[src/rtl/sc_pkg.sv]
// Shared definitions for the stochastic-computing blocks.
package sc_pkg;

    // nummax scaling factor width used across the stochastic chain
    localparam int unsigned NUM_W = 9;

    // Decoder control states
    typedef enum logic [1:0] {
        IDLE,
        ACCUM,
        CALC,
        DONE
    } sc_dec_state_t;

endpackage

[src/rtl/sc_window_counter.sv]
// Observation-window counter: counts ones in the stream and tracks the
// sample index so the owner knows when the N-th sample is being taken.
module sc_window_counter #(
    parameter int unsigned LOG2_LEN = 8
) (
    input  logic                clk,
    input  logic                rst,
    input  logic                clr,
    input  logic                en,
    input  logic                bit_in,
    output logic [LOG2_LEN:0]   ones,
    output logic                last_sample
);

    logic [LOG2_LEN:0]   ones_q, ones_d;
    logic [LOG2_LEN-1:0] cyc_q,  cyc_d;

    // Next-count: clear wins over enable; ones can reach N, hence one extra bit
    always_comb begin
        ones_d = ones_q;
        cyc_d  = cyc_q;
        if (clr) begin
            ones_d = '0;
            cyc_d  = '0;
        end else if (en) begin
            ones_d = ones_q + (LOG2_LEN+1)'(bit_in);
            cyc_d  = cyc_q + LOG2_LEN'(1);
        end
    end

    // Counter registers with synchronous reset
    always_ff @(posedge clk) begin
        if (rst) begin
            ones_q <= '0;
            cyc_q  <= '0;
        end else begin
            ones_q <= ones_d;
            cyc_q  <= cyc_d;
        end
    end

    assign ones        = ones_q;
    assign last_sample = &cyc_q;

endmodule

[src/rtl/sc_stream_decoder.sv]
// Stochastic-to-binary decoder: counts ones over a 2^LOG2_LEN window,
// rescales by the captured nummax and presents the result via valid/ready.
module sc_stream_decoder
    import sc_pkg::*;
#(
    parameter int unsigned LOG2_LEN = 8,
    parameter int unsigned NUM_W    = sc_pkg::NUM_W
) (
    input  logic                clkB,
    input  logic                rst,
    input  logic                start,
    input  logic                bit_in,
    input  logic [NUM_W-1:0]    nummax_in,
    output logic                busy,
    output logic                valid,
    input  logic                ready,
    output logic [LOG2_LEN:0]   count,
    output logic [NUM_W-1:0]    value
);

    localparam int unsigned PROD_W = LOG2_LEN + 1 + NUM_W;

    sc_dec_state_t       state_q, state_d;
    logic [NUM_W-1:0]    nm_q, nm_d;
    logic [LOG2_LEN:0]   count_q, count_d;
    logic [NUM_W-1:0]    value_q, value_d;

    logic                win_clr;
    logic                win_en;
    logic [LOG2_LEN:0]   ones;
    logic                last_sample;
    logic [PROD_W-1:0]   prod;

    sc_window_counter #(
        .LOG2_LEN (LOG2_LEN)
    ) u_window (
        .clk         (clkB),
        .rst         (rst),
        .clr         (win_clr),
        .en          (win_en),
        .bit_in      (bit_in),
        .ones        (ones),
        .last_sample (last_sample)
    );

    // Full-width product; ones <= N guarantees the shifted result fits NUM_W
    always_comb begin
        prod = PROD_W'(ones) * PROD_W'(nm_q);
    end

    // Next-state and datapath control
    always_comb begin
        state_d = state_q;
        nm_d    = nm_q;
        count_d = count_q;
        value_d = value_q;
        win_clr = 1'b0;
        win_en  = 1'b0;
        case (state_q)
            IDLE: begin
                if (start) begin
                    nm_d    = nummax_in;
                    win_clr = 1'b1;
                    state_d = ACCUM;
                end
            end
            ACCUM: begin
                win_en = 1'b1;
                if (last_sample) begin
                    state_d = CALC;
                end
            end
            CALC: begin
                count_d = ones;
                value_d = prod[LOG2_LEN +: NUM_W];
                state_d = DONE;
            end
            DONE: begin
                if (ready) begin
                    state_d = IDLE;
                end
            end
            default: state_d = IDLE;
        endcase
    end

    // State and result registers with synchronous reset
    always_ff @(posedge clkB) begin
        if (rst) begin
            state_q <= IDLE;
            nm_q    <= '0;
            count_q <= '0;
            value_q <= '0;
        end else begin
            state_q <= state_d;
            nm_q    <= nm_d;
            count_q <= count_d;
            value_q <= value_d;
        end
    end

    assign busy  = (state_q == ACCUM) || (state_q == CALC);
    assign valid = (state_q == DONE);
    assign count = count_q;
    assign value = value_q;

endmodule

[config.mk]
export PLATFORM = asap7
export DESIGN_NAME = sc_stream_decoder
export DESIGN_NICKNAME = d
export VERILOG_FILES = /design/src/rtl/sc_pkg.sv /design/src/rtl/sc_window_counter.sv /design/src/rtl/sc_stream_decoder.sv
export SDC_FILE = /design/constraint.sdc
export NUM_CORES = 1
export LEC_CHECK = 0
export ABC_CLOCK_PERIOD_IN_PS = 1299
export BUFFER_PORTS_ARGS = -buffer_cell BUFx2_ASAP7_75t_R
export CORE_MARGIN = 1
export CORE_UTILIZATION = 45
export CORNER = BC
export DETAILED_ROUTE_END_ITERATION = 8
export GPL_ROUTABILITY_DRIVEN = 0
export PLACE_DENSITY = 0.73
export SETUP_SLACK_MARGIN = 2.0
export SLEW_MARGIN = 20
export SYNTH_ARGS = -nofsm -noshare
export SYNTH_HDL_FRONTEND = slang
export SYNTH_SLANG_ARGS = --single-unit
[constraint.sdc]
# times in ps, capacitances in fF
create_clock -name clkB -period 1299 [get_ports clkB]
set_input_delay 194.85 -clock clkB [delete_from_list [all_inputs] [get_ports clkB]]
set_output_delay 194.85 -clock clkB [all_outputs]
set_load 5 [all_outputs]
# Yosys cells after proc, flatten, opt, wreduce, memory -nomap -nowiden
# Index checks and enable logic that the tools add are counted.
# classes
reduce_logical	6
n_mux	7
add_sub_neg	2
eq_ne	6
mul	1
# ops
cell	count
9-bit by 9-bit multiplier with 17-bit output	1
9-bit by 1-bit adder with 9-bit output	1
8-bit by 1-bit adder with 8-bit output, second input constant	1
2-bit one-hot mux with 4 select lines	1
8-bit AND reduction	1
2-bit two-way mux	3
2-bit equality test, second input constant	2
2-bit inequality test, second input constant	2
1-bit two-way mux	3
3-bit AND reduction	1
2-bit by 1-bit equality test with 1-bit output, second input constant	1
2-bit zero test	1
2-bit by 1-bit inequality test with 1-bit output, second input constant	1
2-bit AND reduction	1
2-bit OR reduction	1
1-bit logical OR	1
# totals
out_inout_bits	20
elab_cells	28
in_bits	14
reg_bits	46

# Longest topological paths before layout
# Gate-level depths: netlist (run 1).
# logic_depth
ltp_word	3
ltp_mapped	19
mapped_depth_nobuf	18

# Modules after synthesis
# Synthesis (run 1) repeated with hierarchy kept, for this count alone.
# hier_totals
cells_unflattened	564
area_unflattened_um2	65.785
# modules_own_cells
module	cells_each	seq_area_each_um2	area_each_um2	n_inst
sc_stream_decoder	478	8.456	54.004	1
sc_window_counter	86	4.957	11.781	1

# Worst setup path before layout (run 1)
# No wires, ideal clock.
# synth_path
path_type	flip-flop to flip-flop
from	reg u_window.ones_q[3], in the netlist u_window.ones[3]
to	reg value_q[6], in the netlist value[6]
stages_incl_launch_ff	17
path_buffers	1
setup_time_ps	15.3
path_slack_ps	793.1
arrival_time_ps	490.6
path_cell_list	DFFHQNx1 BUFx2 NOR2x1 FAx1 INVx1 FAx1 INVx1 AND2x2 FAx1 OR4x1 AOI21x1 NOR3x1 AND5x2 OA31x2 AO21x1 XNOR2x2 OA211x2
# synth_between
elab_chain_len	1
# synth_lines
item	line	source
from (decl)	sc_window_counter.sv:15	logic [LOG2_LEN:0] ones_q, ones_d;
from (signal assigned)	sc_window_counter.sv:37	ones_q <= ones_d;
9-bit by 9-bit multiplier with 17-bit output	sc_stream_decoder.sv:48	prod = PROD_W'(ones) * PROD_W'(nm_q);
to (signal assigned)	sc_stream_decoder.sv:98	value_q <= value_d;
to (decl)	sc_stream_decoder.sv:26	logic [NUM_W-1:0] value_q, value_d;
# No other way between the ends.
# A chain may end at the register's enable or synchronous reset.

# Worst setup path in the final report (run 1)
# Same ends and word-level chain as after synthesis.

==> summary.txt, run 1 <==
Floorplanning
  • Core ar.: 143.7 um^2
  • Die Wd: 14.17 um
  • Die height: 14.17 um
  • Initial Utilization: 0.4636
  • Die ar.: 200.7 um^2
  • IO Pins: 34
  • Row cnt: 44

Timing
  • Fmax: 1.786 GHz
  • Setup TNS: 0 ps
  • Final setup violation count: 0
  • Max-slew headroom: 0.6197
  • Post-route minimum period: 559.9 ps
  • Final Skew: 3.113 ps
  • Final Hold Viols: 0
  • Max Slew Vio Count: 0
  • Unrepaired setup endpoints after global routing: false
  • Worst-Margin Slew: 121.7 ps
  • Worst setup margin: 739.1 ps
  • Period utilization: 0.4310

Logic synthesis
  • Cell Area, Synth: 66.62 um^2
  • Sequential cell area fraction in the yosys report: 0.2014
  • FFs w/ async S/R, synth: 0
  • Synth Flop Type: DFFHQNx1
  • Synth Area per Inst: 0.1177 um^2
  • Yosys Warn Count: 1
  • Synth Instances: 566
  • Synth area leaders: DFFHQNx1, FAx1, NOR2x1
  • Yosys reg bits: 46
  • Mapped Nets: 623
  • Post-synth top area share: 0.2014
  • Netlist cell types: 36
  • Post-synth top area cell: DFFHQNx1

CTS
  • Clock slew at reported path FFs: 20 ps
  • # resized after CTS: 0
  • Hold buffers post-CTS: 0
  • Setup Buffers After CTS: 0
  • CTS Buf Count: 5
  • TritonCTS Sinks: 46
  • Number of H-tree levels: 2
  • Root Buffer: BUFx4
  • CTS Buffer Depth: 2
  • TritonCTS clock tree: done
  • Worst-Skew Late Latency: 44 ps

Place
  • Pre-CTS setup slack: 738.9 ps
  • HPWL Detailed: 891.2 um
  • I/O Buffers: 33

Route
  • # DRC: 0
  • Drt initial violations: 133
  • WL per Instance: 1.652 um
  • Vias per inst: 6.514
  • Final wirelength: 1102 um
  • Antenna Nets Post-Route: 0
  • Via count: 4,345
  • Router iterations before antenna repair: 4

GRT
  • Gr ovfl total: 0
  • Largest net degree at the start of global routing: 28
  • Tot GR Track Use: 0.07121
  • Vias in the first global route: 4,206
  • First-pass GRT wire length: 1898 um

Cells and area
  • # diodes: 0
  • Area growth, synth to finish: 5.953%
  • Share of cells above drive strength 1: 0.3092
  • Final Net Count: 635

Worst setup path
  • WS Path Type: flip-flop to flip-flop
  • CP required: 1336 ps
  • Crit end category: flip-flop
  • CP Max Fanout: 13
  • Flop2flop setup slack: 739 ps
  • CP Launch Type: flip-flop
  • CP arrival: 596 ps

Status
  • Status: finished clean

Job
  • Max-cap violation count: 0

Power
  • Peak VDD IR: 0.7431 mV
  • Leak: 48.44 nW
  • Pwr dens: 1571 nW/um^2

Worst hold path
  • Hold WC Path Type: flip-flop to flip-flop
## area by class of cell
type                            count  area (um^2)
Timing Repair Buffer               33        2.406
Sequential cell                    46        13.41
Inverter                           96        4.199
Fill cell                         756        73.12
Clock buffer                        8        1.298
Tap cell                           88        2.566
Multi-Input combinational cell    396        46.70
## stage by stage
stage / instances / total power (W) / hold slack (ps) / util / area (um^2)
after floorplan: 566 / 0.00006756 / 43.85 / - / 66.62
after global placement: 659 / 0.00006810 / 45.19 / 0.4821 / 69.28
after detailed placement: 659 / 0.00006822 / 44.82 / 0.4821 / 69.28
after CTS: 667 / 0.0001111 / 45.33 / 0.4912 / 70.58
after global routing: 667 / 0.0001131 / 47.30 / 0.4912 / 70.58
final: 667 / 0.0001109 / 45.75 / 0.4912 / 70.58
## registers in the layout, summed over array words and instances, names as in the netlist
signal          count
u_window.cyc_q      8
nm_q                9
count               9
u_window.ones       9
value               9
state_q             2
## synth_stat cells, types with 2 or more instances
cell type  number
XOR2x2         16
AND3x1         13
OR3x1          34
OA31x2          2
OR3x2           4
AOI211x1        2
OR4x1           6
NOR2x2          2
INVx1          96
BUFx2          20
AO32x1          2
OA21x2          5
NAND2x1        42
OR5x1           3
XNOR2x2        32
BUFx4f          3
MAJx2          12
DFFHQNx1       46
AO21x1         14
AND5x1          2
FAx1           43
AOI21x1         4
NOR2x1         74
AND2x2         15
NOR3x1          4
OR2x2          23
OAI21x1         7
OA211x2        26
BUFx3           4
AO221x1         4
## worst paths after layout
path                   end        startpoint  depth (start not counted)
setup / recovery  value[6]  u_window.ones[3]                         15
hold / removal    value[3]          value[3]                          2
setup reg to reg  value[6]  u_window.ones[3]                         15
hold reg to reg   value[3]          value[3]                          2
## critical path: stages (launching register included)
cell      delay [ps]
DFFHQNx1          82
NOR2x1            27
FAx1              33
INVx1             13
FAx1              92
INVx1             41
AND2x2            22
FAx1              66
OR4x1             41
AOI21x1           14
NOR3x1            15
AND5x2            20
OA31x2            23
AO21x1            19
XNOR2x2           20
OA211x2           18
## routing by layer
metal / global-route usage / routed length [um] / part of all wire
M4: 0.01934 / 99 / 0.090
M3: 0.1468 / 554 / 0.50
M2: 0.1672 / 436 / 0.40
M5: 0.01030 / 12 / 0.011
M6: 0 / 0 / 0
M7: 0 / 0 / 0
## placed cells by master (no fill, tap or decap), types with 2 or more instances in the layout
master	instances
AND2x2	15
BUFx4	5
OAI21x1	7
AO221x1	4
NAND2x1	42
AOI21x1	4
OR2x2	23
OR3x2	4
OR5x1	3
OA21x2	5
XNOR2x2	32
OR4x1	6
DFFHQNx1	46
AND3x1	13
AOI211x1	2
BUFx2	33
XOR2x2	16
NOR3x1	4
NOR2x2	2
OA211x2	26
OA31x2	2
OR3x1	34
MAJx2	12
NOR2x1	74
INVx1	96
FAx1	43
AO32x1	2
AND5x1	2
AO21x1	14
## power breakdown
part           leakage, nW  switching, W  internal (W)
clock network         1.15     0.0000184     0.0000265
logic                 39.7    0.00000348    0.00000326
registers             7.54    0.00000490     0.0000544
total                 48.4     0.0000267     0.0000841
## cells by family (layout without fill, tap and decap cells)
group,count (synthesis),in the layout,synth area share
AOI/OAI and AO/OA,67,67,0.1171
xor gates and xnor gates,49,49,0.1182
adders and majority gates,55,55,0.1554
buffers and inverters,124,137,0.09761
DFF,46,46,0.2014
and+or+nand+nor,225,225,0.3104
(Power assumes the default switching activity.)
==> run 2, diff against run 1 <==
ABC_AREA = 1   (was default)
ABC_CLOCK_PERIOD_IN_PS = 560   (was 1299)
clock period = 560 ps   (was 1299 ps; I/O delays follow)
==> run 2 against run 1 <==
- critical path type unchanged
- critical endpoint unchanged
- die area increased by 3.0%
- routed wire length increased by 5.8%
- cell count rose by 9.3%
- flip-flop and latch count did not move
- count of clock-buffer cells in the layout decreased by 2
- clock skew rose by 0.085 ps
- worst hold slack got worse by 6.3 ps
- maximum frequency rose by 22%
==> summary.txt, run 2 <==
Floorplanning
  • Row cnt: 45
  • Die Wd: 14.38 um
  • Die ar.: 206.7 um^2
  • Core ar.: 149.6 um^2
  • Die height: 14.38 um
  • Initial Utilization: 0.4608
  • IO Pins: 34

Worst hold path
  • Hold WC Path Type: flip-flop to flip-flop
  • Worst Hold Depth: 1

Power
  • Peak VDD IR: 1.825 mV
  • Pwr dens: 4436 nW/um^2
  • Sw Pwr: 0.0001039 W
  • Leak: 48.52 nW
  • Overall power: 0.0003212 W
  • Int Pwr: 0.0002173 W
  • Clock power frac: 0.299
  • Reg power frac: 0.487
  • Sw Ratio: 0.3235
  • Comb power frac: 0.215

Worst setup path
  • Crit path buffers/inverters: 3
  • Crit end category: flip-flop
  • Most frequent CP cell: FAx1
  • Crit path largest cell delay: 79 ps
  • Reg2Reg Depth: 15
  • CP Launch Type: flip-flop
  • WS Path Type: flip-flop to flip-flop
  • Worst path cell trace: NOR2x1 -> FAx1 -> INVx1 -> FAx1 -> INVx1 -> FAx1 -> INVx1 -> FAx1 -> XOR2x2 -> AND3x1 -> OAI21x1 -> NAND2x2 -> AND2x2 -> OAI21x1 -> AOI21x1
  • CP required: 595 ps
  • Critical-path top delay cell: DFFHQNx1
  • CP arrival: 496 ps
  • Number of cells on the critical path: 15
  • CP Max Fanout: 11
  • Top Family by Delay on Critical Path: adder cells

CTS
  • CTS Buf Count: 5
  • Hold buffers post-CTS: 0
  • Worst-Skew Late Latency: 45 ps
  • Setup Buffers After CTS: 0
  • TritonCTS Sinks: 46
  • # resized after CTS: 0
  • TritonCTS clock tree: done
  • CTS Buffer Depth: 2
  • Root Buffer: BUFx4
  • Clock slew at reported path FFs: 22 ps
  • Number of H-tree levels: 2

Logic synthesis
  • Yosys Warn Count: 1
  • Synth Instances: 626
  • Most common cell in the netlist: INVx1
  • Synth Flop Type: DFFHQNx1
  • Sequential cell area fraction in the yosys report: 0.1946
  • Synth area leaders: DFFHQNx1, FAx1, NOR2x1
  • Netlist cell types: 34
  • Synth Area per Inst: 0.1101 um^2
  • List of most frequent post-synthesis cells: INVx1, NOR2x1, OA21x2, DFFHQNx1, FAx1
  • Yosys reg bits: 46
  • Mapped Nets: 683
  • Post-synth top area cell: DFFHQNx1
  • Post-synth top area share: 0.1946
  • Cell Area, Synth: 68.93 um^2
  • FFs w/ async S/R, synth: 0

Route
  • # DRC: 0
  • Vias per inst: 6.302
  • Final wirelength: 1166 um
  • Antenna Nets Post-Route: 0
  • Drt initial violations: 90
  • Via count: 4,594
  • Router iterations before antenna repair: 3
  • WL per Instance: 1.599 um

Job
  • Max-cap violation count: 0

GRT
  • Vias in the first global route: 4,597
  • Tot GR Track Use: 0.07241
  • GRT M4 Usage: 0.01232
  • Gr ovfl total: 0
  • Grt peak-use layer: M3
  • GR Util M2: 0.1569
  • Largest net degree at the start of global routing: 24
  • Grt M3 use: 0.1618
  • First-pass GRT wire length: 2022 um

Place
  • Pre-CTS setup slack: 99.67 ps
  • HPWL Detailed: 1003 um
  • I/O Buffers: 33

Cells and area
  • Area growth, synth to finish: 5.055%
  • # diodes: 0
  • Final Net Count: 695
  • Most common cell after layout, fill and taps aside: INVx1
  • Most frequent cells in the layout: INVx1, NOR2x1, OA21x2
  • Share of cells above drive strength 1: 0.2660

Status
  • Status: finished clean

Timing
  • Post-route minimum period: 460.1 ps
  • Final Hold Viols: 0
  • Period utilization: 0.8216
  • Setup TNS: 0 ps
  • Fmax: 2.173 GHz
  • Worst-Margin Slew: 139.6 ps
  • Worst setup margin: 99.90 ps
  • Final setup violation count: 0
  • Max-slew headroom: 0.5637
  • Max Slew Vio Count: 0
  • Final Skew: 3.198 ps
  • Unrepaired setup endpoints after global routing: false
run 2: worst register-to-register path: cells and delay by family (launching register included):
kind / cells / stage delay, ps
adder cells (fa/ha/maj): 4 / 177
AND/OR/NAND/NOR: 4 / 84
flip-flops: 1 / 79
buffers and inverters: 3 / 42
XOR/XNOR: 1 / 40
AO/OA/AOI/OAI: 3 / 29
run 2: area by class of cell:
class	count	area [um^2]
Multi-Input combinational cell	403	46.20
Inverter	148	6.517
Fill cell	820	77.17
Sequential cell	46	13.41
Clock buffer	6	0.9477
Timing Repair Buffer	34	2.493
Clock inverter	2	0.2187
Tap cell	90	2.624
run 2: worst paths after layout:
kind	endpoint	slack, ps	start
worst min register to register	u_window.cyc_q[1]	39	u_window.cyc_q[1]
worst min-delay path	u_window.cyc_q[1]	39	u_window.cyc_q[1]
worst max register to register	value[6]	100	nm_q[5]
worst max-delay path	value[6]	100	nm_q[5]
run 2: power by group through the flow:
stage / logic [W] / registers (W) / clock network (W)
after floorplan: 0.0000747 / 0.000148 / 0
after global routing: 0.0000718 / 0.000157 / 0.000101
after global placement: 0.0000686 / 0.000161 / 0
after detailed placement: 0.0000691 / 0.000161 / 0
after CTS: 0.0000694 / 0.000156 / 0.0000969
final: 0.0000690 / 0.000156 / 0.0000959
run 2: cells by family after synthesis:
kind of cell / count (synthesis) / synth area share
xor gates and xnor gates: 36 / 0.08460
AOI/OAI and AO/OA: 137 / 0.2130
DFF: 46 / 0.1946
and+or+nand+nor: 186 / 0.2434
buffers and inverters: 177 / 0.1352
adders and majority gates: 44 / 0.1292
run 2: per-stage QoR:
step	util	cells	hold slack [ps]	instance area, um^2
floorplan	-	626	37.38	68.93
global placement	0.4763	721	39.00	71.25
detailed placement	0.4763	721	39.05	71.25
CTS	0.4841	729	39.58	72.42
global route	0.4841	729	41.72	72.42
finish	0.4841	729	39.40	72.42
run 2: routing by layer:
layer	wire, um	up-vias
M1	-	1812
M2	424	2568
M3	636	184
M4	79	30
M5	25	0
M6	0	0
M7	0	-
==> run 3, diff against run 2 <==
ABC_CLOCK_PERIOD_IN_PS = 450   (was 560)
clock period = 450 ps   (was 560 ps; I/O delays follow)
==> run 3 against run 2 <==
- design area rose by 2.2%
- clock power fell by 4.5%
- non-clock buffer count rose by 22
- sequential share of layout area fell by 0.38 points
- via count rose by 1.1%
- worst hold slack got worse by 3.9 ps
- routed wire length rose by 4.6%
- first-iteration DRC count fell by 44%
- flip-flop and latch count did not move
- count of clock-buffer cells in the layout fell by 1
- maximum frequency rose by 7.9%
- critical path type unchanged
- largest cell class unchanged
==> summary.txt, run 3 (synthesis gave the netlist of run 2 again) <==
Route
  • Antenna Nets Post-Route: 0
  • Router iterations before antenna repair: 4
  • Via count: 4,644
  • Final wirelength: 1220 um
  • Drt initial violations: 50
  • # DRC: 0
  • WL per Instance: 1.625 um
  • Vias per inst: 6.184

Worst setup path
  • Worst r2r src: nm_q[4]
  • Crit end category: flip-flop
  • CP Max Fanout: 8
  • WS Path Type: flip-flop to flip-flop
  • CP required: 486 ps
  • R2R Path End: value[6]
  • CP Launch Type: flip-flop
  • CP arrival: 463 ps
  • Reg2Reg Depth: 16
  • Flop2flop setup slack: 23 ps

Cells and area
  • Multi-input combinational cell area: 46.20 um^2
  • # diodes: 0
  • Share of cells above drive strength 1: 0.2920
  • Final Core Density: 0.4947
  • Most frequent cells in the layout: INVx1, NOR2x1, OA21x2
  • Area growth, synth to finish: 7.361%
  • Fill count: 781
  • Final Net Count: 717
  • Most common cell after layout, fill and taps aside: INVx1
  • FF+latch area: 13.43 um^2
  • Final Instance Area: 74.01 um^2

GRT
  • Vias in the first global route: 4,763
  • Tot GR Track Use: 0.07571
  • GRT M4 Usage: 0.01573
  • Largest net degree at the start of global routing: 24
  • Gr ovfl total: 0
  • First-pass GRT wire length: 2093 um
  • GR Util M2: 0.1602
  • Grt M3 use: 0.1683
  • Grt peak-use layer: M3

Floorplanning
  • Core ar.: 149.6 um^2
  • Die ar.: 206.7 um^2
  • Die height: 14.38 um
  • IO Pins: 34
  • Die Wd: 14.38 um
  • Initial Utilization: 0.4608
  • Row cnt: 45

Power
  • Comb power frac: 0.259
  • Reg power frac: 0.498
  • Peak VDD IR: 2.218 mV
  • Sw Ratio: 0.3459
  • Clock power frac: 0.243
  • Sw Pwr: 0.0001305 W
  • Leak: 51.16 nW
  • Int Pwr: 0.0002468 W
  • Pwr dens: 5099 nW/um^2

Timing
  • Worst setup margin: 23.50 ps
  • Period utilization: 0.9478
  • Fmax: 2.345 GHz
  • Final Skew: 3.442 ps
  • Post-route minimum period: 426.5 ps
  • Setup TNS: 0 ps
  • Max Slew Vio Count: 0
  • Max-slew headroom: 0.5636
  • Unrepaired setup endpoints after global routing: false
  • Final setup violation count: 0
  • Worst-Margin Slew: 139.6 ps
  • Final Hold Viols: 0

Place
  • Pre-CTS setup slack: 22.49 ps
  • I/O Buffers: 33
  • DP Area: 73.18 um^2
  • HPWL Detailed: 1062 um

CTS
  • # resized after CTS: 0
  • CTS Buf Count: 5
  • Clock slew at reported path FFs: 22 ps
  • Setup Buffers After CTS: 0
  • Root Buffer: BUFx4
  • Worst-Skew Late Latency: 45 ps
  • TritonCTS Sinks: 46
  • CTS Buffer Depth: 2
  • TritonCTS clock tree: done
  • Number of H-tree levels: 2
  • Hold buffers post-CTS: 0

Worst hold path
  • Hold worst-path end: nm_q[6]
  • Worst Hold Depth: 2
  • Hold_sp: nummax_in[6]
  • Hold WC Path Type: input pin to flip-flop

Status
  • Status: finished clean

Job
  • Max-cap violation count: 0
run 3: area by class of cell:
cell class | instances | area share
tap | 90 | 0.03546
timing repair buffer | 56 | 0.05969
sequential | 46 | 0.1814
clock inverter | 3 | 0.004137
multi-input combinational | 403 | 0.6243
inverter | 148 | 0.08806
clock buffer | 5 | 0.006895
run 3: worst max-delay path by stage:
stage,startpoint,depth (start not counted),slack [ps],end
after floorplan,u_window.ones[5],15,36,value[4]
after global placement,nm_q[4],15,28,value[4]
after detailed placement,nm_q[4],15,22,value[4]
after CTS,nm_q[7],16,19,value[3]
after global routing,nm_q[4],16,3,value[8]
final,nm_q[4],16,23,value[6]
run 3: worst max-delay path: stages (launching register included):
cell	delay, ps
DFFHQNx1	65
NOR2x1	23
FAx1	41
INVx1	13
FAx1	30
INVx1	14
FAx1	30
INVx1	15
FAx1	51
XOR2x2	36
AND2x2	17
AND3x1	20
OAI21x1	12
NAND2x2	16
AND2x2	17
OAI21x1	8
AOI21x1	8
run 3: per-layer routing:
metal  wire (um)  share of wire
M7             0              0
M6             0              0
M5            34          0.028
M4            85          0.070
M3           665           0.55
M2           434           0.36
run 3: power groups by stage:
stage	Clock (W)	Combinational, W	Sequential, W
2_1_floorplan	0	0.0000929	0.000184
3_3_place_gp	0	0.0000973	0.000194
3_5_place_dp	0	0.0000979	0.000194
4_1_cts	0.0000924	0.0000983	0.000188
5_1_grt	0.0000970	0.000102	0.000189
6_report	0.0000916	0.0000977	0.000188
run 3: metrics by stage:
stage          std cells  total power, W  hold WS, ps
6_report             751       0.0003774        35.46
5_1_grt              751       0.0003880        33.02
4_1_cts              751       0.0003785        34.37
3_5_place_dp         743       0.0002921        39.02
3_3_place_gp         743       0.0002911        38.35
2_1_floorplan        626       0.0002766        37.38
